[config.mk]
export PLATFORM = asap7
export DESIGN_NAME = wb_mtimer_flat
export DESIGN_NICKNAME = d
export VERILOG_FILES = /design/src/rtl/wb_mtimer_if.sv /design/src/rtl/wb_mtimer.sv /design/src/flat_wrapper.sv
export SDC_FILE = /design/constraint.sdc
export NUM_CORES = 1
export LEC_CHECK = 0
export BUFFER_PORTS_ARGS = -buffer_cell BUFx4_ASAP7_75t_R
export CAP_MARGIN = 15
export CORE_MARGIN = 2
export CORE_UTILIZATION = 30
export CORNER = BC
export CTS_BUF_LIST = BUFx2_ASAP7_75t_R BUFx4_ASAP7_75t_R BUFx8_ASAP7_75t_R
export DETAILED_ROUTE_END_ITERATION = 10
export GPL_TIMING_DRIVEN = 0
export PLACE_DENSITY = 0.45
export SYNTH_ARGS = -nofsm -noshare
export SYNTH_HDL_FRONTEND = slang
export SYNTH_SLANG_ARGS = --single-unit
export TNS_END_PERCENT = 50
[constraint.sdc]
# times in ps, capacitances in fF
create_clock -name clk -period 380 [get_ports clk]
set_clock_uncertainty 15 [all_clocks]
set_input_delay 95 -clock clk [delete_from_list [all_inputs] [get_ports clk]]
set_output_delay 95 -clock clk [all_outputs]
set_load 1 [all_outputs]
[src/rtl/wb_mtimer_if.sv]
// Wishbone pipelined bus bundle for the mtime/mtimecmp timer slave.
interface wb_mtimer_if;
    logic        cyc;
    logic        stb;
    logic        we;
    logic [3:0]  sel;
    logic [4:2]  adr;
    logic [31:0] dat_m;
    logic [31:0] dat_s;
    logic        ack;
    logic        err;
    logic        stall;

    modport master (output cyc, stb, we, sel, adr, dat_m, input  dat_s, ack, err, stall);
    modport slave  (input  cyc, stb, we, sel, adr, dat_m, output dat_s, ack, err, stall);
endinterface

[src/rtl/wb_mtimer.sv]
// RISC-V style 64-bit mtime/mtimecmp timer on a Wishbone slave port, level irq_timer.
// Optional WB_MTIMER_SNAPSHOT_EN: MTIME_LO reads latch mtime[63:32] for atomic hi reads.
module wb_mtimer #(
    parameter int unsigned PRESCALE = 100
) (
    input  logic          clk,
    input  logic          rst_n,
    wb_mtimer_if.slave    wb,
    output logic          irq_timer
);
    localparam logic [2:0]  A_MLO  = 3'd0;
    localparam logic [2:0]  A_MHI  = 3'd1;
    localparam logic [2:0]  A_CLO  = 3'd2;
    localparam logic [2:0]  A_CHI  = 3'd3;
    localparam logic [2:0]  A_CTRL = 3'd4;
    localparam logic [15:0] PS_MAX = 16'(PRESCALE - 1);

    logic [63:0] mtime_q, mtime_d;
    logic [63:0] cmp_q, cmp_d;
    logic        en_q, en_d;
    logic [15:0] ps_q, ps_d;
    logic        ack_q, err_q, irq_q;
    logic [31:0] dat_s_q, dat_s_d;
    logic [31:0] hi_rd;
    logic        req, bad, wr, rd, tick;

    function automatic logic [31:0] merge(input logic [31:0] old, input logic [31:0] nw,
                                          input logic [3:0] sel);
        logic [31:0] r;
        for (int b = 0; b < 4; b++)
            r[b*8 +: 8] = sel[b] ? nw[b*8 +: 8] : old[b*8 +: 8];
        return r;
    endfunction

    assign req  = wb.cyc & wb.stb;
    assign bad  = wb.adr > A_CTRL;
    assign wr   = req & wb.we & ~bad;
    assign rd   = req & ~wb.we & ~bad;
    assign tick = en_q && (ps_q == PS_MAX);

    always_comb begin
        ps_d = 16'd0;
        if (en_q && !tick)
            ps_d = ps_q + 16'd1;
    end

    // A bus write to either mtime half overrides the tick; the other half holds.
    always_comb begin
        mtime_d = mtime_q;
        if (wr && wb.adr == A_MLO)
            mtime_d[31:0] = merge(mtime_q[31:0], wb.dat_m, wb.sel);
        else if (wr && wb.adr == A_MHI)
            mtime_d[63:32] = merge(mtime_q[63:32], wb.dat_m, wb.sel);
        else if (tick)
            mtime_d = mtime_q + 64'd1;
    end

    always_comb begin
        cmp_d = cmp_q;
        en_d  = en_q;
        if (wr && wb.adr == A_CLO)  cmp_d[31:0]  = merge(cmp_q[31:0], wb.dat_m, wb.sel);
        if (wr && wb.adr == A_CHI)  cmp_d[63:32] = merge(cmp_q[63:32], wb.dat_m, wb.sel);
        if (wr && wb.adr == A_CTRL && wb.sel[0]) en_d = wb.dat_m[0];
    end

`ifdef WB_MTIMER_SNAPSHOT_EN
    logic [31:0] shadow_q, shadow_d;

    always_comb begin
        shadow_d = shadow_q;
        if (rd && wb.adr == A_MLO)
            shadow_d = mtime_q[63:32];
        else if (wr && wb.adr == A_MHI)
            shadow_d = merge(mtime_q[63:32], wb.dat_m, wb.sel);
    end

    always_ff @(posedge clk or negedge rst_n) begin
        if (!rst_n) shadow_q <= 32'd0;
        else        shadow_q <= shadow_d;
    end

    assign hi_rd = shadow_q;
`else
    assign hi_rd = mtime_q[63:32];
`endif

    always_comb begin
        dat_s_d = 32'd0;
        if (rd) begin
            case (wb.adr)
                A_MLO:   dat_s_d = mtime_q[31:0];
                A_MHI:   dat_s_d = hi_rd;
                A_CLO:   dat_s_d = cmp_q[31:0];
                A_CHI:   dat_s_d = cmp_q[63:32];
                A_CTRL:  dat_s_d = {31'd0, en_q};
                default: dat_s_d = 32'd0;
            endcase
        end
    end

    always_ff @(posedge clk or negedge rst_n) begin
        if (!rst_n) begin
            mtime_q <= 64'd0;
            cmp_q   <= '1;
            en_q    <= 1'b0;
            ps_q    <= 16'd0;
            ack_q   <= 1'b0;
            err_q   <= 1'b0;
            dat_s_q <= 32'd0;
            irq_q   <= 1'b0;
        end else begin
            mtime_q <= mtime_d;
            cmp_q   <= cmp_d;
            en_q    <= en_d;
            ps_q    <= ps_d;
            ack_q   <= req & ~bad;
            err_q   <= req & bad;
            dat_s_q <= dat_s_d;
            irq_q   <= en_q && (mtime_q >= cmp_q);
        end
    end

    assign wb.ack    = ack_q;
    assign wb.err    = err_q;
    assign wb.dat_s  = dat_s_q;
    assign wb.stall  = 1'b0;
    assign irq_timer = irq_q;
endmodule

[src/flat_wrapper.sv]
// flat-port wrapper written by rule: the top's interface ports become plain ports
module wb_mtimer_flat 
#(
    parameter int unsigned PRESCALE = 100
)
  (clk, rst_n, irq_timer, wb_cyc, wb_stb, wb_we, wb_sel, wb_adr, wb_dat_m, wb_dat_s, wb_ack, wb_err, wb_stall);
  wb_mtimer_if wb_i ();
  input  logic clk;
  input  logic rst_n;
  output logic irq_timer;
  input wire logic [$bits(wb_i.cyc)-1:0] wb_cyc;
  input wire logic [$bits(wb_i.stb)-1:0] wb_stb;
  input wire logic [$bits(wb_i.we)-1:0] wb_we;
  input wire logic [$bits(wb_i.sel)-1:0] wb_sel;
  input wire logic [$bits(wb_i.adr)-1:0] wb_adr;
  input wire logic [$bits(wb_i.dat_m)-1:0] wb_dat_m;
  output wire logic [$bits(wb_i.dat_s)-1:0] wb_dat_s;
  output wire logic [$bits(wb_i.ack)-1:0] wb_ack;
  output wire logic [$bits(wb_i.err)-1:0] wb_err;
  output wire logic [$bits(wb_i.stall)-1:0] wb_stall;
  assign wb_i.cyc = wb_cyc;
  assign wb_i.stb = wb_stb;
  assign wb_i.we = wb_we;
  assign wb_i.sel = wb_sel;
  assign wb_i.adr = wb_adr;
  assign wb_i.dat_m = wb_dat_m;
  assign wb_dat_s = wb_i.dat_s;
  assign wb_ack = wb_i.ack;
  assign wb_err = wb_i.err;
  assign wb_stall = wb_i.stall;
  wb_mtimer #(.PRESCALE(PRESCALE)) u_core (.clk(clk), .rst_n(rst_n), .wb(wb_i), .irq_timer(irq_timer));
endmodule
[asap7_excerpts/config.mk]
# From asap7/config.mk (excerpt)
# The design's config.mk overrides what is set with ?=.
export DONT_USE_CELLS          = *x1p*_ASAP7* *xp*_ASAP7*
export DONT_USE_CELLS          += SDF* ICG*
export MIN_ROUTING_LAYER       ?= M2
export MIN_CLK_ROUTING_LAYER   ?= M4
export MAX_ROUTING_LAYER       ?= M7
[asap7_excerpts/tech.lef]
# From asap7/lef/asap7_tech_1x_201209.lef (excerpt)
LAYER M2
  TYPE ROUTING ;
  DIRECTION HORIZONTAL ;
  WIDTH 0.018 ;
  PITCH 0.045 0.036 ;
END M2
LAYER M3
  TYPE ROUTING ;
  DIRECTION VERTICAL ;
  PITCH 0.036 ;
  WIDTH 0.018 ;
END M3
LAYER M4
  TYPE ROUTING ;
  DIRECTION HORIZONTAL ;
  PITCH 0.048 ;
  WIDTH 0.024 ;
END M4
LAYER M5
  TYPE ROUTING ;
  DIRECTION VERTICAL ;
  PITCH 0.048 ;
  WIDTH 0.024 ;
END M5
LAYER M6
  TYPE ROUTING ;
  DIRECTION HORIZONTAL ;
  PITCH 0.064 ;
  WIDTH 0.032 ;
END M6
LAYER M7
  TYPE ROUTING ;
  DIRECTION VERTICAL ;
  PITCH 0.064 ;
  WIDTH 0.032 ;
  TYPE ROUTING ;
  DIRECTION VERTICAL ;
END M7
# From asap7/lef/asap7sc7p5t_28_R_1x_220121a.lef (excerpt)
SITE asap7sc7p5t
  CLASS CORE ;
  SIZE 0.054 BY 0.270 ;
END asap7sc7p5t
[asap7_excerpts/setRC.tcl]
# From asap7/setRC.tcl (excerpt)
# kohm/um and fF/um, for estimates until the routed wires are extracted.
set_layer_rc -layer M2 -resistance 4.62311E-02 -capacitance 1.84542E-01
set_layer_rc -layer M3 -resistance 3.63251E-02 -capacitance 1.53955E-01
set_layer_rc -layer M4 -resistance 2.03083E-02 -capacitance 1.89434E-01
set_layer_rc -layer M5 -resistance 1.93005E-02 -capacitance 1.71593E-01
set_layer_rc -layer M6 -resistance 1.18619E-02 -capacitance 1.76146E-01
set_layer_rc -layer M7 -resistance 1.25311E-02 -capacitance 1.47030E-01
set_wire_rc -signal -resistance 3.23151E-02 -capacitance 1.73323E-01
set_wire_rc -clock -resistance 5.13971E-02 -capacitance 1.44549E-01
[asap7_excerpts/cells.lib]
/* Parts of the Liberty data used for synthesis and timing (excerpt, values as in the source). It
   holds, for a selection of cell families, the type with the most total area after synthesis (run
   1). It also covers part of the worst setup path after layout (run 1). Some of that path's arcs
   have their delay table, in full. Where several tables fit an arc's edges, the slowest sets its
   delay; tables that set no delay on this path are left out. Units and nominal conditions, the same
   in each file, are given once. Everything else is left out. */
/* asap7/lib/NLDM/asap7sc7p5t_AO_RVT_FF_nldm_211120.lib.gz */
library (asap7sc7p5t_AO_RVT_FF_nldm_211120) {
  delay_model : table_lookup;
  capacitive_load_unit (1,ff);
  leakage_power_unit : "1pW";
  time_unit : "1ps";
  voltage_unit : "1V";
  nom_temperature : 0;
  nom_voltage : 0.77;
  operating_conditions (PVT_0P77V_0C) {
    process : 1;
    temperature : 0;
    voltage : 0.77;
  }
  lu_table_template (delay_template_7x7_x1) {
    variable_1 : input_net_transition;
    variable_2 : total_output_net_capacitance;
  }
  cell (AO21x1_ASAP7_75t_R) {
    area : 0.08748;
    leakage_power () {
      value : 82.0151;
    }
    pin (Y) {
      direction : output;
      function : "(A1 * A2) + (B)";
      max_capacitance : 46.08;
      timing () {
        related_pin : "B";
        timing_sense : positive_unate;
        timing_type : combinational;
        when : "(!A1 * A2)";
        cell_fall (delay_template_7x7_x1) {
          index_1 ("5, 10, 20, 40, 80, 160, 320");
          index_2 ("0.72, 1.44, 2.88, 5.76, 11.52, 23.04, 46.08");
          values ( \
            "14.9859, 17.1689, 20.9613, 27.8794, 41.2786, 67.9014, 121.083", \
            "16.1007, 18.2854, 22.0666, 28.9953, 42.4014, 69.0261, 122.209", \
            "18.1893, 20.3957, 24.1997, 31.1317, 44.5267, 71.1549, 124.335", \
            "21.4145, 23.7052, 27.5874, 34.5734, 48.0512, 74.688, 127.859", \
            "26.231, 28.6314, 32.6428, 39.769, 53.2913, 80.0352, 133.199", \
            "33.7709, 36.3984, 40.5847, 47.8101, 61.3779, 88.0961, 141.433", \
            "45.2899, 48.1824, 52.787, 60.49, 74.245, 101.124, 154.347" \
          );
        }
      }
    }
    pin (A1) {
      direction : input;
      capacitance : 0.620008;
    }
    pin (A2) {
      direction : input;
      capacitance : 0.634173;
    }
    pin (B) {
      direction : input;
      capacitance : 0.634463;
    }
  }
}
/* asap7/lib/NLDM/asap7sc7p5t_INVBUF_RVT_FF_nldm_220122.lib.gz */
library (asap7sc7p5t_INVBUF_RVT_FF_nldm_211120) {
  lu_table_template (delay_template_7x7_x1) {
    variable_1 : input_net_transition;
    variable_2 : total_output_net_capacitance;
  }
  cell (BUFx6f_ASAP7_75t_R) {
    area : 0.1458;
    pin (Y) {
      direction : output;
      function : "A";
      max_capacitance : 184.32;
      timing () {
        related_pin : "A";
        timing_sense : positive_unate;
        timing_type : combinational;
        cell_fall (delay_template_7x7_x1) {
          index_1 ("5, 10, 20, 40, 80, 160, 320");
          index_2 ("2.88, 5.76, 11.52, 23.04, 46.08, 92.16, 184.32");
          values ( \
            "11.6621, 13.293, 16.0337, 20.8956, 30.1405, 48.369, 84.7359", \
            "13.3651, 14.9841, 17.745, 22.5971, 31.841, 50.0699, 86.4332", \
            "16.4406, 18.0847, 20.795, 25.6444, 34.9128, 53.1437, 89.5148", \
            "20.8547, 22.59, 25.426, 30.38, 39.6808, 57.9089, 94.2168", \
            "27.0463, 28.9333, 31.9833, 37.1106, 46.4456, 64.7215, 101.006", \
            "35.7222, 37.8226, 41.1084, 46.4533, 55.8543, 74.0139, 110.301", \
            "48.2373, 50.5824, 54.2681, 60.1279, 69.7688, 87.9994, 124.265" \
          );
        }
      }
    }
    pin (A) {
      direction : input;
      capacitance : 1.33316;
    }
  }
}
/* asap7/lib/NLDM/asap7sc7p5t_SIMPLE_RVT_FF_nldm_211120.lib.gz */
library (asap7sc7p5t_SIMPLE_RVT_FF_nldm_250407) {
  cell (NOR2x1_ASAP7_75t_R) {
    area : 0.08748;
    cell_leakage_power : 45.8729;
    leakage_power () {
      value : 45.8729;
    }
    pin (Y) {
      direction : output;
      function : "(!A * !B)";
      max_capacitance : 46.08;
    }
    pin (A) {
      direction : input;
      capacitance : 1.08944;
    }
    pin (B) {
      direction : input;
      capacitance : 1.10419;
    }
  }
}
/* asap7/lib/NLDM/asap7sc7p5t_SEQ_RVT_FF_nldm_220123.lib */
library (asap7sc7p5t_SEQ_RVT_FF_nldm_220123) {
  cell (DFFASRHQNx1_ASAP7_75t_R) {
    area : 0.37908;
    leakage_power () {
      value : 190.671;
    }
    pin (QN) {
      direction : output;
      function : "IQN";
      max_capacitance : 46.08;
    }
    pin (CLK) {
      direction : input;
      capacitance : 0.503152;
    }
    pin (D) {
      direction : input;
      capacitance : 0.623429;
    }
    pin (RESETN) {
      direction : input;
      capacitance : 0.802909;
    }
    pin (SETN) {
      direction : input;
      capacitance : 1.16446;
    }
    ff (IQN,IQNN) {
      clear : "!SETN";
      clocked_on : "CLK";
      next_state : "!D";
      preset : "!RESETN";
    }
  }
}
### Use of the excerpt's cells after synthesis (run 1)

Instances and area:

| cell type | number | area of all instances (sq um) |
|---|---|---|
| DFFASRHQNx1 | 180 | 68.234 |
| AO21x1 | 153 | 13.384 |
| NOR2x1 | 88 | 7.698 |
| BUFx6f | 1 | 0.146 |
| other types (32) | 799 | 78.061 |
| all cells | 1221 | 167.524 |

### Cell delays on the worst setup path of the routed design (run 1)

With extracted wires. A load is pins plus wire; the timer also models wire resistance, so a delay can differ from the table's value at that load.

| start of the path | value |
|---|---|
| kind | reg-to-reg |
| clock arrival at the launching flip-flop | 52.8 ps |

Arc by arc:

| cell type | pins | edge in and out | input wire delay (ps) | input slew (ps) | fanout | output load (fF) | cell delay (ps) | arrival at the output (ps) |
|---|---|---|---|---|---|---|---|---|
| DFFASRHQNx1 | CLK->QN | rise->fall | 0.0 | 15.1 | 7 | 5.86 | 59.0 | 111.9 |
| OR5x1 | A->Y | fall->fall | 1.4 | 42.8 | 3 | 3.15 | 42.8 | 156.1 |
| OR4x2 | D->Y | fall->fall | 0.5 | 25.0 | 7 | 6.95 | 43.9 | 200.5 |
| OR5x1 | C->Y | fall->fall | 2.6 | 29.5 | 1 | 0.74 | 34.1 | 237.2 |
| BUFx3 | A->Y | fall->fall | 0.0 | 11.5 | 8 | 7.60 | 18.7 | 255.9 |
| OR3x1 | A->Y | fall->fall | 2.5 | 19.1 | 2 | 3.19 | 29.1 | 287.4 |
| BUFx6f | A->Y | fall->fall | 0.8 | 21.8 | 10 | 9.39 | 19.7 | 308.0 |
| OR4x1 | D->Y | fall->fall | 1.4 | 13.2 | 3 | 2.70 | 33.6 | 343.0 |
| OA211x2 | A2->Y | fall->fall | 0.2 | 20.9 | 1 | 0.79 | 25.6 | 368.8 |
| AO21x1 | B->Y | fall->fall | 0.1 | 9.7 | 1 | 1.26 | 17.7 | 386.5 |
| AOI21x1 | B->Y | fall->rise | 0.0 | 10.1 | 1 | 0.72 | 9.1 | 395.6 |

| end of the path | value |
|---|---|
| data arrival time | 395.7 ps |
| data required time | 404.6 ps |
| path slack | 8.9 ps |

==> load_flow_metrics.sql, run 1 <==
INSERT INTO impl_metrics (metric_group, metric, value, unit) VALUES
('timing', 'grt_setup_unrepaired', 'false', ''),
('die', 'fp.dieArea', '763', 'sq um'),
('die', 'start_util', '30.6', '%'),
('route', 'average_routed_wire_per_standard_cell', '3.13', 'um'),
('clock_tree', 'clock_sink_count', '180', ''),
('run_status', 'status', 'complete, no violations', ''),
('synthesis', 'synth.yosys.seq_area_share', '40.7', '%'),
('synthesis', 'synth_area_per_cell', '0.137', 'sq um'),
('route', 'postRouteWirelength', '5270', 'um'),
('clock_tree', 'cts.repair.resized', '0', ''),
('clock_tree', 'tritoncts.num_buffers', '17', ''),
('clock_tree', 'post_cts_hold_buffer_count', '0', ''),
('placed_design', 'placedInstanceArea', '189', 'sq um'),
('synthesis', 'synth.most_common_cell', 'DFFASRHQNx1_ASAP7_75t_R', ''),
('cells_and_area', 'seq_area', '68.2', 'sq um'),
('die', 'core_area', '547', 'sq um'),
('flow_run', 'max-cap-violations', '0', ''),
('route', 'post_route_drc_violation_count', '0', ''),
('timing', 'period_minus_slack', '371', 'ps'),
('placed_design', 'dp_hpwl', '3860', 'um'),
('cells_and_area', 'insertedDiodeCount', '0', ''),
('grt', 'grt_start_max_net_pins', '65', ''),
('setup_path', 'crit_path_max_fanout', '10', ''),
('placed_design', 'place.detailed.instances', '1649', ''),
('setup_path', 'crit_type', 'flip-flop to flip-flop', ''),
('route', 'drt-m2-wl', '2200', 'um'),
('route', 'dr.pass1.iters', '4', ''),
('cells_and_area', 'nFillCells', '2814', ''),
('clock_tree', 'clock_tree.buffer_depth', '2', ''),
('route', 'viasPerCell', '8.05', ''),
('die', 'die_w', '27.6', 'um'),
('setup_path', 'setup.worst_path.end_class', 'flip-flop', ''),
('clock_tree', 'worstSkewPairLatency', '55', 'ps'),
('clock_tree', 'clkTransAtPathRegs', '15', 'ps'),
('timing', 'timing.slew.headroom', '23.7', '%'),
('clock_tree', 'cts_tree', 'done', ''),
('cells_and_area', 'multiInputGateArea', '86.1', 'sq um'),
('setup_path', 'critical_path_required', '405', 'ps'),
('clock_tree', 'ctsRootBufferMaster', 'BUFx8_ASAP7_75t_R', ''),
('cells_and_area', 'finalInstanceArea', '194', 'sq um'),
('die', 'num_io_pins', '80', ''),
('route', 'drt_first_iter_violations', '359', ''),
('synthesis', 'yosys_register_bits', '180', ''),
('setup_path', 'worstSetupStartpointType', 'flip-flop', ''),
('synthesis', 'syn_area', '168', 'sq um'),
('cells_and_area', 'final_core_utilization', '35.4', '%'),
('route', 'route.antenna.remaining_nets', '0', ''),
('synthesis', 'synth_cell_types', '36', ''),
('placed_design', 'routability_congestion_estimate', '0.594', ''),
('synthesis', 'syn-instance-count', '1221', ''),
('setup_path', 'cp.arrival', '396', 'ps'),
('synthesis', 'synthArstFlopShare', '100', '%'),
('grt', 'grt_overflow', '0', ''),
('pwr', 'pwr_density_cell', '8250', 'nW/um^2'),
('timing', 'fmax', '2.69', 'GHz'),
('placed_design', 'dp_slack', '-11.0', 'ps'),
('timing', 'tightestPinTransition', '244', 'ps'),
('route', 'vias', '13557', ''),
('setup_path', 'startpoint', 'u_core.mtime_q[1]$_DFFE_PN0P_', ''),
('timing', 'setup_tns', '0', 'ps'),
('cells_and_area', 'fin_nets', '1544', ''),
('pwr', 'report.power.total', '1.60', 'mW'),
('synthesis', 'synth_top_area_share', '40.7', '%'),
('pwr', 'vdd_ir_drop_max', '2.68', 'mV'),
('setup_path', 'r2r-start', 'u_core.mtime_q[1]$_DFFE_PN0P_', ''),
('cells_and_area', 'layout-drive-gt1-share', '26.4', '%'),
('synthesis', 'ys.flop_type', 'DFFASRHQNx1_ASAP7_75t_R', ''),
('route', 'routed-wl-m3', '2580', 'um'),
('clock_tree', 'htree_levels', '4', ''),
('timing', 'setup_viol_count_final', '0', ''),
('timing', 'final-max-slew-violation-count', '0', '');
-- path summary, 6_finish.rpt --
path	endpoint	slack [ps]	cells past startpoint
min reg2reg	u_core.mtime_q[32]$_DFFE_PN0P_	31	1
max in group asynchronous	u_core.cmp_q[4]$_DFFE_PN1P_	117	3
max reg2reg	u_core.mtime_q[56]$_DFFE_PN0P_	9	10
min	u_core.mtime_q[32]$_DFFE_PN0P_	31	1
min in group asynchronous	u_core.wb.dat_s[23]$_DFF_PN0_	40	1
max	u_core.mtime_q[56]$_DFFE_PN0P_	9	10
-- flip-flops by register name (all words and copies together) (netlist names) --
register	cells
u_core.cmp_q	64
u_core.en_q	1
u_core.irq_timer	1
u_core.mtime_q	64
u_core.ps_q	16
u_core.wb.ack	1
u_core.wb.dat_s	32
u_core.wb.err	1
-- logic make-up (layout without fill, tap and decap cells) --
| group | Yosys count | in the layout | synth area share (%) |
|---|---|---|---|
| compound gates | 466 | 466 | 31.3 |
| simple gates | 291 | 291 | 15.8 |
| buf+inv | 234 | 347 | 7.83 |
| flops | 180 | 180 | 40.7 |
| xor+xnor | 34 | 34 | 3.26 |
| fa+ha+maj | 14 | 14 | 1.10 |
| other cells | 2 | 181 | 0.0522 |
-- where the power goes --
part           switching [mW]  leakage (nW)  internal, mW
Combinational           0.166          82.1         0.186
Clock                   0.280          3.74         0.257
Sequential             0.0912          20.7         0.615
Total                   0.537           107          1.06
-- cell type report --
class,count,share of cell area (%)
well taps,172,2.59
clock inverters,11,0.467
repair buffers,81,4.48
clock buffers,21,1.85
multi-input cells,805,44.5
inverters,138,3.12
plain buffers,96,3.66
tie cells,181,4.09
flip-flops and latches,180,35.3
-- repair_timing --
item / in CTS / in global routing
endpoints found under the setup margin: 0 / 2
setup buffers: 0 / 4
endpoints found under the hold margin: 0 / 0
-- critical path: stages (launching register included) --
cell,delay [ps]
DFFASRHQNx1_ASAP7_75t_R,59
OR5x1_ASAP7_75t_R,43
OR4x2_ASAP7_75t_R,44
OR5x1_ASAP7_75t_R,34
BUFx3_ASAP7_75t_R,19
OR3x1_ASAP7_75t_R,29
BUFx6f_ASAP7_75t_R,20
OR4x1_ASAP7_75t_R,34
OA211x2_ASAP7_75t_R,26
AO21x1_ASAP7_75t_R,18
AOI21x1_ASAP7_75t_R,9
-- placed cells by master (no fill, tap or decap), drive strengths merged, types with 36 or more instances in the layout --
cell type,count
INV,149
BUF,198
TIEHI,180
OAI22,52
OR3,68
DFFASRHQN,180
OA21,75
OAI21,40
AO22,43
AO21,153
NOR2,88
AND3,36
-- metal layers --
layer	part of all wire, %	GRT usage, %
M3	49	16.5
M6	0	0
M5	2.9	2.18
M4	6.5	2.14
M2	42	19.1
M7	0	0
No activity file was read; power rests on OpenSTA's default activity.
==> run 2, diff against run 1 <==
- ABC_AREA: unset -> 1
==> run 2 against run 1 <==
Effect of this change:
- register-to-register slack gained 64 ps
- clock-buffer cell count is 2 lower
- synthesized cell count grew 24%
- critical endpoint is now u_core.mtime_q[31]$_DFFE_PN0P_
- synthesized area rose by 14%
- core utilization is 0.38 points lower
- maximum frequency grew 18%
- final area grew 13%
- sequential cell count unchanged
- routed wire length up 5.6%
- power grew 11%
- hold slack worse by 2.1 ps
- combinational power up 53%
==> load_flow_metrics.sql, run 2 <==
INSERT INTO impl_metrics (metric_group, metric, value, unit) VALUES
('placed_design', 'placedInstanceArea', '215', 'sq um'),
('pwr', 'pwr_density_cell', '8100', 'nW/um^2'),
('setup_path', 'crit_end', 'u_core.mtime_q[31]$_DFFE_PN0P_', ''),
('setup_path', 'crit_path_cell_trace', 'BUFx4, NOR2x1, AND5x1, BUFx3, BUFx2, BUFx2, AOI21x1, OAI21x1', ''),
('cells_and_area', 'layout.cells.most_common_list', 'INVx1_ASAP7_75t_R (232), DFFASRHQNx1_ASAP7_75t_R (180), TIEHIx1_ASAP7_75t_R (180)', ''),
('setup_path', 'internal_reg_to_reg_setup_slack', '73', 'ps'),
('grt', 'grt_start_max_net_pins', '68', ''),
('synthesis', 'synth.yosys.seq_area_share', '35.7', '%'),
('clock_tree', 'post-cts-setup-buffer-count', '0', ''),
('route', 'average_routed_wire_per_standard_cell', '2.73', 'um'),
('timing', 'final_hold_viol_count', '0', ''),
('die', 'fp.dieArea', '855', 'sq um'),
('synthesis', 'synth.top_cells.by_area', 'DFFASRHQNx1_ASAP7_75t_R (36%), OAI21x1_ASAP7_75t_R (8.7%), NOR2x1_ASAP7_75t_R (8.2%), NAND2x1_ASAP7_75t_R (7.9%), AO21x1_ASAP7_75t_R (5.4%)', ''),
('synthesis', 'synthArstFlopShare', '100', '%'),
('grt', 'grt_first_pass_wirelength', '8100', 'um'),
('setup_path', 'r2r-start', 'u_core.mtime_q[0]$_DFFE_PN0P_', ''),
('clock_tree', 'clkTransAtPathRegs', '15', 'ps'),
('synthesis', 'yosys_warnings', '1', ''),
('timing', 'tightestPinTransition', '200', 'ps'),
('setup_path', 'crit_type', 'input port to flip-flop', ''),
('route', 'vias', '14350', ''),
('route', 'route.antenna.remaining_nets', '0', ''),
('die', 'fp-row-count', '92', ''),
('route', 'post_route_drc_violation_count', '0', ''),
('placed_design', 'dp_slack', '14.5', 'ps'),
('cells_and_area', 'final_common_cell', 'INVx1_ASAP7_75t_R', ''),
('die', 'die_w', '29.2', 'um'),
('die', 'start_util', '30.6', '%'),
('setup_path', 'worstRegToRegCells', '10', ''),
('setup_path', 'crit_path_max_fanout', '10', ''),
('pwr', 'cellLeakagePower', '120', 'nW'),
('route', 'postRouteWirelength', '5570', 'um'),
('cells_and_area', 'insertedDiodeCount', '0', ''),
('timing', 'final_period_util', '82.5', '%'),
('timing', 'setup_tns', '0', 'ps'),
('route', 'drt_first_iter_violations', '293', ''),
('clock_tree', 'clock_tree.buffer_depth', '2', ''),
('clock_tree', 'cts_tree', 'done', ''),
('placed_design', 'dp_hpwl', '4360', 'um'),
('cells_and_area', 'nFillCells', '3192', ''),
('synthesis', 'synth_area_per_cell', '0.126', 'sq um'),
('setup_path', 'worst-path-stages', '8', ''),
('route', 'dr.pass1.iters', '4', ''),
('hold_path', 'hold_start', 'u_core.ps_q[13]$_DFF_PN0_', ''),
('grt', 'grt_overflow', '0', ''),
('cells_and_area', 'seq_area', '68.2', 'sq um'),
('setup_path', 'regToRegEndpoint', 'u_core.mtime_q[62]$_DFFE_PN0P_', ''),
('clock_tree', 'post_cts_hold_buffer_count', '0', ''),
('clock_tree', 'clock_sink_count', '180', ''),
('flow_run', 'max-cap-violations', '0', ''),
('setup_path', 'cpPeakStageDelay', '53', 'ps'),
('synthesis', 'synthDominantAreaCellType', 'DFFASRHQNx1_ASAP7_75t_R', ''),
('pwr', 'vdd_ir_drop_max', '2.58', 'mV'),
('synthesis', 'yosys_register_bits', '180', ''),
('route', 'routed-wl-m3', '2710', 'um'),
('cells_and_area', 'areaGrowthSynthToFinish', '14.5', '%'),
('synthesis', 'syn-instance-count', '1516', ''),
('setup_path', 'path_delay_family', 'buffers and inverters', ''),
('setup_path', 'startpoint', 'wb_adr[0]', ''),
('clock_tree', 'htree_levels', '4', ''),
('placed_design', 'routability_congestion_estimate', '0.572', ''),
('clock_tree', 'ctsRootBufferMaster', 'BUFx8_ASAP7_75t_R', ''),
('run_status', 'status', 'complete, no violations', ''),
('synthesis', 'synth_top_area_share', '35.7', '%'),
('timing', 'final-max-slew-violation-count', '0', ''),
('cells_and_area', 'layout-drive-gt1-share', '21.3', '%'),
('setup_path', 'cp_slowest_cell', 'AND5x1_ASAP7_75t_R', ''),
('clock_tree', 'worstSkewPairLatency', '55', 'ps'),
('synthesis', 'synth_cell_types', '40', ''),
('setup_path', 'setup.worst_path.end_class', 'flip-flop', ''),
('timing', 'timing.slew.headroom', '37.4', '%'),
('setup_path', 'worstSetupStartpointType', 'input port', ''),
('route', 'drt-m2-wl', '2350', 'um'),
('setup_path', 'cp.arrival', '337', 'ps'),
('grt', 'grt_pass1_vias', '12885', ''),
('hold_path', 'hold_path.class', 'flip-flop to flip-flop', ''),
('timing', 'fin_hold_ws', '29.2', 'ps'),
('die', 'core_area', '625', 'sq um'),
('die', 'num_io_pins', '80', ''),
('synthesis', 'syn_area', '191', 'sq um'),
('timing', 'fmax', '3.19', 'GHz'),
('synthesis', 'ys.flop_type', 'DFFASRHQNx1_ASAP7_75t_R', ''),
('clock_tree', 'tritoncts.num_buffers', '17', ''),
('synthesis', 'synth_top_cells_by_count', 'INVx1_ASAP7_75t_R (232), DFFASRHQNx1_ASAP7_75t_R (180), NOR2x1_ASAP7_75t_R (179), NAND2x1_ASAP7_75t_R (172), OAI21x1_ASAP7_75t_R (143)', ''),
('cells_and_area', 'multiInputGateArea', '106', 'sq um'),
('timing', 'grt_setup_unrepaired', 'false', ''),
('cells_and_area', 'finalInstanceArea', '219', 'sq um'),
('setup_path', 'worst-path-buf-inv', '4', ''),
('clock_tree', 'cts.repair.resized', '0', ''),
('timing', 'period_minus_slack', '314', 'ps'),
('setup_path', 'timing.critical_path.mode_cell', 'BUFx2_ASAP7_75t_R', ''),
('timing', 'finalWorstSetupSlack', '66.4', 'ps'),
('die', 'die_height', '29.2', 'um'),
('timing', 'setup_viol_count_final', '0', ''),
('setup_path', 'critical_path_required', '403', 'ps'),
('route', 'detailroute.wirelength.m4', '384', 'um'),
('grt', 'overall_global_routing_resource_usage', '7.84', '%'),
('cells_and_area', 'final_core_utilization', '35.0', '%'),
('cells_and_area', 'fin_nets', '1839', ''),
('synthesis', 'synth.most_common_cell', 'INVx1_ASAP7_75t_R', ''),
('route', 'viasPerCell', '7.04', ''),
('placed_design', 'number_of_i_o_port_buffers', '78', '');
==> run 2: cell types whose count changed after synthesis, moves of 17 or more <==
cell	delta
OAI22x1_ASAP7_75t_R	-52
AOI21x1_ASAP7_75t_R	+37
BUFx2_ASAP7_75t_R	-27
INVx1_ASAP7_75t_R	+94
OR3x1_ASAP7_75t_R	-67
OA21x2_ASAP7_75t_R	-47
OAI21x1_ASAP7_75t_R	+103
NAND2x1_ASAP7_75t_R	+151
NOR2x1_ASAP7_75t_R	+91
AND2x2_ASAP7_75t_R	+17
XOR2x2_ASAP7_75t_R	+22
AOI22x1_ASAP7_75t_R	-24
AO21x1_ASAP7_75t_R	-35
==> run 2: final cells by class <==
class	instances	share of cell area [%]
repair buffers	81	4.08
plain buffers	79	2.80
flip-flops and latches	180	31.2
clock buffers	19	1.47
inverters	235	4.75
tie cells	181	3.62
well taps	231	3.08
clock inverters	12	0.440
multi-input cells	1020	48.6
==> run 2: power breakdown <==
group | switching, mW | internal [mW]
Combinational | 0.285 | 0.254
Sequential | 0.0911 | 0.623
Clock | 0.284 | 0.235
==> run 2: how the worst min path moves through the flow <==
| stage | to | depth (start not counted) | slack (ps) |
|---|---|---|---|
| after global placement | u_core.ps_q[13]$_DFF_PN0_ | 1 | 29 |
| after CTS | u_core.ps_q[13]$_DFF_PN0_ | 1 | 29 |
| after floorplan | u_core.ps_q[13]$_DFF_PN0_ | 1 | 27 |
| after global routing | u_core.ps_q[13]$_DFF_PN0_ | 1 | 32 |
| final | u_core.ps_q[13]$_DFF_PN0_ | 1 | 29 |
| after detailed placement | u_core.ps_q[13]$_DFF_PN0_ | 1 | 29 |
==> run 2: cells by family (layout without fill, tap and decap cells) <==
family,after synthesis,after routing,share of synthesized area (%)
other cells,2,181,0.0458
fa+ha+maj,27,27,1.85
flops,180,180,35.7
compound gates,442,442,25.3
buf+inv,314,426,8.64
simple gates,498,498,24.0
xor+xnor,53,53,4.45
==> run 2: metal layers <==
metal  track usage [%]  share of wire, %  up-vias
M3                15.6                49      555
M6                   0                 0        0
M2                18.3                42     8359
M7                   0                 0        -
M5                1.80               2.3        0
M1                   -                 -     5347
M4                2.49               6.9       89
==> run 2: metrics by stage <==
stage	std cells	power (mW)
after detailed placement	2007	1.27
after global routing	2038	1.84
after CTS	2038	1.79
final	2038	1.77
after global placement	2004	1.26
after floorplan	1695	1.16
==> run 3, diff against run 2 <==
- ABC_AREA: 1 -> 0
- clock period: 380 -> 298 ps (I/O delays scaled with it)
==> run 3 against run 2 <==
Effect of this change:
- the flow now finishes with violations (setup timing)
- clock power rose by 31%
- final area fell by 9.6%
- routed wire length fell by 4.8%
- power rose by 15%
- combinational power fell by 16%
- die area fell by 11%
- sequential share of layout area rose by 3.3 points
- clock-buffer cell count did not move
- via count fell by 7.1%
- critical path depth rose by 2
- critical endpoint unchanged
- largest power group unchanged
==> load_flow_metrics.sql, run 3 (synthesis gave the netlist of run 1 again) <==
INSERT INTO impl_metrics (metric_group, metric, value, unit) VALUES
('timing', 'fin_hold_ws', '12.6', 'ps'),
('setup_path', 'crit_path_max_fanout', '7', ''),
('timing', 'final-max-slew-violation-count', '0', ''),
('setup_path', 'cpPeakStageDelay', '50', 'ps'),
('die', 'start_util', '30.6', '%'),
('clock_tree', 'ctsRootBufferMaster', 'BUFx8_ASAP7_75t_R', ''),
('cells_and_area', 'final_core_utilization', '36.2', '%'),
('cells_and_area', 'layout.cells.most_common_list', 'DFFASRHQNx1_ASAP7_75t_R (180), TIEHIx1_ASAP7_75t_R (180), AO21x1_ASAP7_75t_R (153)', ''),
('clock_tree', 'post_cts_hold_buffer_count', '0', ''),
('timing', 'period_minus_slack', '345', 'ps'),
('die', 'die_w', '27.6', 'um'),
('timing', 'setup_viol_count_final', '45', ''),
('timing', 'grt_setup_unrepaired', 'true', ''),
('clock_tree', 'clock_tree.buffer_depth', '2', ''),
('setup_path', 'critical_path_required', '321', 'ps'),
('grt', 'grt_overflow', '0', ''),
('pwr', 'report.power.total', '2.03', 'mW'),
('route', 'drt_first_iter_violations', '256', ''),
('cells_and_area', 'fin_nets', '1569', ''),
('die', 'fp.dieArea', '763', 'sq um'),
('cells_and_area', 'nFillCells', '2788', ''),
('die', 'core_area', '547', 'sq um'),
('timing', 'final_period_util', '116', '%'),
('grt', 'grt_start_max_net_pins', '66', ''),
('clock_tree', 'htree_levels', '4', ''),
('pwr', 'cellLeakagePower', '113', 'nW'),
('placed_design', 'routability_congestion_estimate', '0.591', ''),
('flow_run', 'max-cap-violations', '0', ''),
('timing', 'tightestPinTransition', '174', 'ps'),
('timing', 'fmax', '2.90', 'GHz'),
('route', 'viasPerCell', '7.80', ''),
('placed_design', 'number_of_i_o_port_buffers', '75', ''),
('setup_path', 'setup.worst_path.end_class', 'flip-flop', ''),
('timing', 'timing.slew.headroom', '45.7', '%'),
('clock_tree', 'cts_tree', 'done', ''),
('route', 'average_routed_wire_per_standard_cell', '3.10', 'um'),
('clock_tree', 'tritoncts.num_buffers', '17', ''),
('pwr', 'vdd_ir_drop_max', '2.92', 'mV'),
('grt', 'overall_global_routing_resource_usage', '8.22', '%'),
('timing', 'final_hold_viol_count', '0', ''),
('route', 'routed-wl-m3', '2560', 'um'),
('pwr', 'pwr_density_cell', '10300', 'nW/um^2'),
('grt', 'grt_first_pass_wirelength', '7550', 'um'),
('setup_path', 'crit_path_cell_trace', 'OR5x1, OR4x2, OR5x1, BUFx3, BUFx3, OR2x2, OR3x1, OR3x1, AO32x1, AOI21x1', ''),
('route', 'route.antenna.remaining_nets', '0', ''),
('setup_path', 'cp_slowest_cell', 'DFFASRHQNx1_ASAP7_75t_R', ''),
('placed_design', 'placedInstanceArea', '189', 'sq um'),
('die', 'fp-row-count', '86', ''),
('setup_path', 'worstSetupStartpointType', 'flip-flop', ''),
('placed_design', 'dp_slack', '-65.8', 'ps'),
('clock_tree', 'clock_sink_count', '180', ''),
('route', 'dr.pass1.iters', '4', ''),
('route', 'postRouteWirelength', '5300', 'um'),
('placed_design', 'dp_hpwl', '3910', 'um'),
('route', 'detailroute.wirelength.m4', '383', 'um'),
('route', 'vias', '13332', ''),
('route', 'drt-m2-wl', '2220', 'um'),
('cells_and_area', 'areaGrowthSynthToFinish', '18.1', '%'),
('run_status', 'status', 'finished with violations', ''),
('grt', 'grt_pass1_vias', '11703', ''),
('run_status', 'violations', 'setup timing', ''),
('setup_path', 'crit_type', 'flip-flop to flip-flop', ''),
('clock_tree', 'worstSkewPairLatency', '54', 'ps'),
('cells_and_area', 'insertedDiodeCount', '0', ''),
('timing', 'finalWorstSetupSlack', '-47.1', 'ps'),
('setup_path', 'cp.arrival', '368', 'ps'),
('route', 'post_route_drc_violation_count', '0', ''),
('clock_tree', 'clkTransAtPathRegs', '16', 'ps'),
('hold_path', 'hold_path.class', 'input port to async pin', ''),
('die', 'die_height', '27.6', 'um'),
('die', 'num_io_pins', '80', ''),
('cells_and_area', 'finalInstanceArea', '198', 'sq um'),
('cells_and_area', 'layout-drive-gt1-share', '28.5', '%');
-- run 3: path summary, 6_finish.rpt --
path / depth (start not counted) / slack (ps) / endpoint / start
max: 10 / -47 / u_core.mtime_q[31]$_DFFE_PN0P_ / u_core.mtime_q[1]$_DFFE_PN0P_
min: 1 / 13 / u_core.wb.dat_s[22]$_DFF_PN0_ / rst_n
max reg2reg: 10 / -47 / u_core.mtime_q[31]$_DFFE_PN0P_ / u_core.mtime_q[1]$_DFFE_PN0P_
min reg2reg: 1 / 31 / u_core.mtime_q[12]$_DFFE_PN0P_ / u_core.mtime_q[12]$_DFFE_PN0P_
max in group asynchronous: 3 / 98 / u_core.cmp_q[37]$_DFFE_PN1P_ / rst_n
min in group clk: 2 / 21 / u_core.wb.err$_DFF_PN0_ / wb_cyc
-- run 3: timing repair --
item	CTS	global route
endpoints found under the hold margin	0	0
setup buffers	18	12
pin swaps	24	39
gates cloned	0	1
setup endpoints to repair	47	53
resized for setup	14	21
-- run 3: metal layers --
metal	global-route usage, %	share of wire, %	vias up
M1	-	-	4752
M2	19.2	42	7770
M3	16.4	48	703
M4	2.41	7.2	107
M5	2.03	2.7	0
M6	0	0	0
M7	0	0	-
-- run 3: area by class of cell --
type                            count  area, sq um  area share (%)
Clock inverter                     13         1.60           0.811
Buffer                             93         7.16            3.62
Tap cell                          172         5.02            2.53
Timing Repair Buffer              109         11.9            6.03
Tie cell                          181         7.92            4.00
Clock buffer                       19         3.22            1.63
Sequential cell                   180         68.2            34.5
Inverter                          138         6.09            3.08
Multi-Input combinational cell    805         86.7            43.8
-- run 3: worst max-delay path: cells and delay by family (launching register included) --
family,cells,cell delay [ps]
AO/OA/AOI/OAI,2,31
buffers and inverters,2,32
flip-flops,1,50
AND/OR/NAND/NOR,6,195
-- run 3: stage by stage --
step           cells  setup TNS (ps)
2_1_floorplan   1400            -244
3_3_place_gp    1647           -4726
3_5_place_dp    1650           -4186
4_1_cts         1699            -901
5_1_grt         1710           -1289
6_report        1710           -1161
-- run 3: power breakdown --
part           switching, mW  internal (mW)
Clock                  0.372          0.307
Combinational          0.213          0.240
Sequential             0.116          0.783
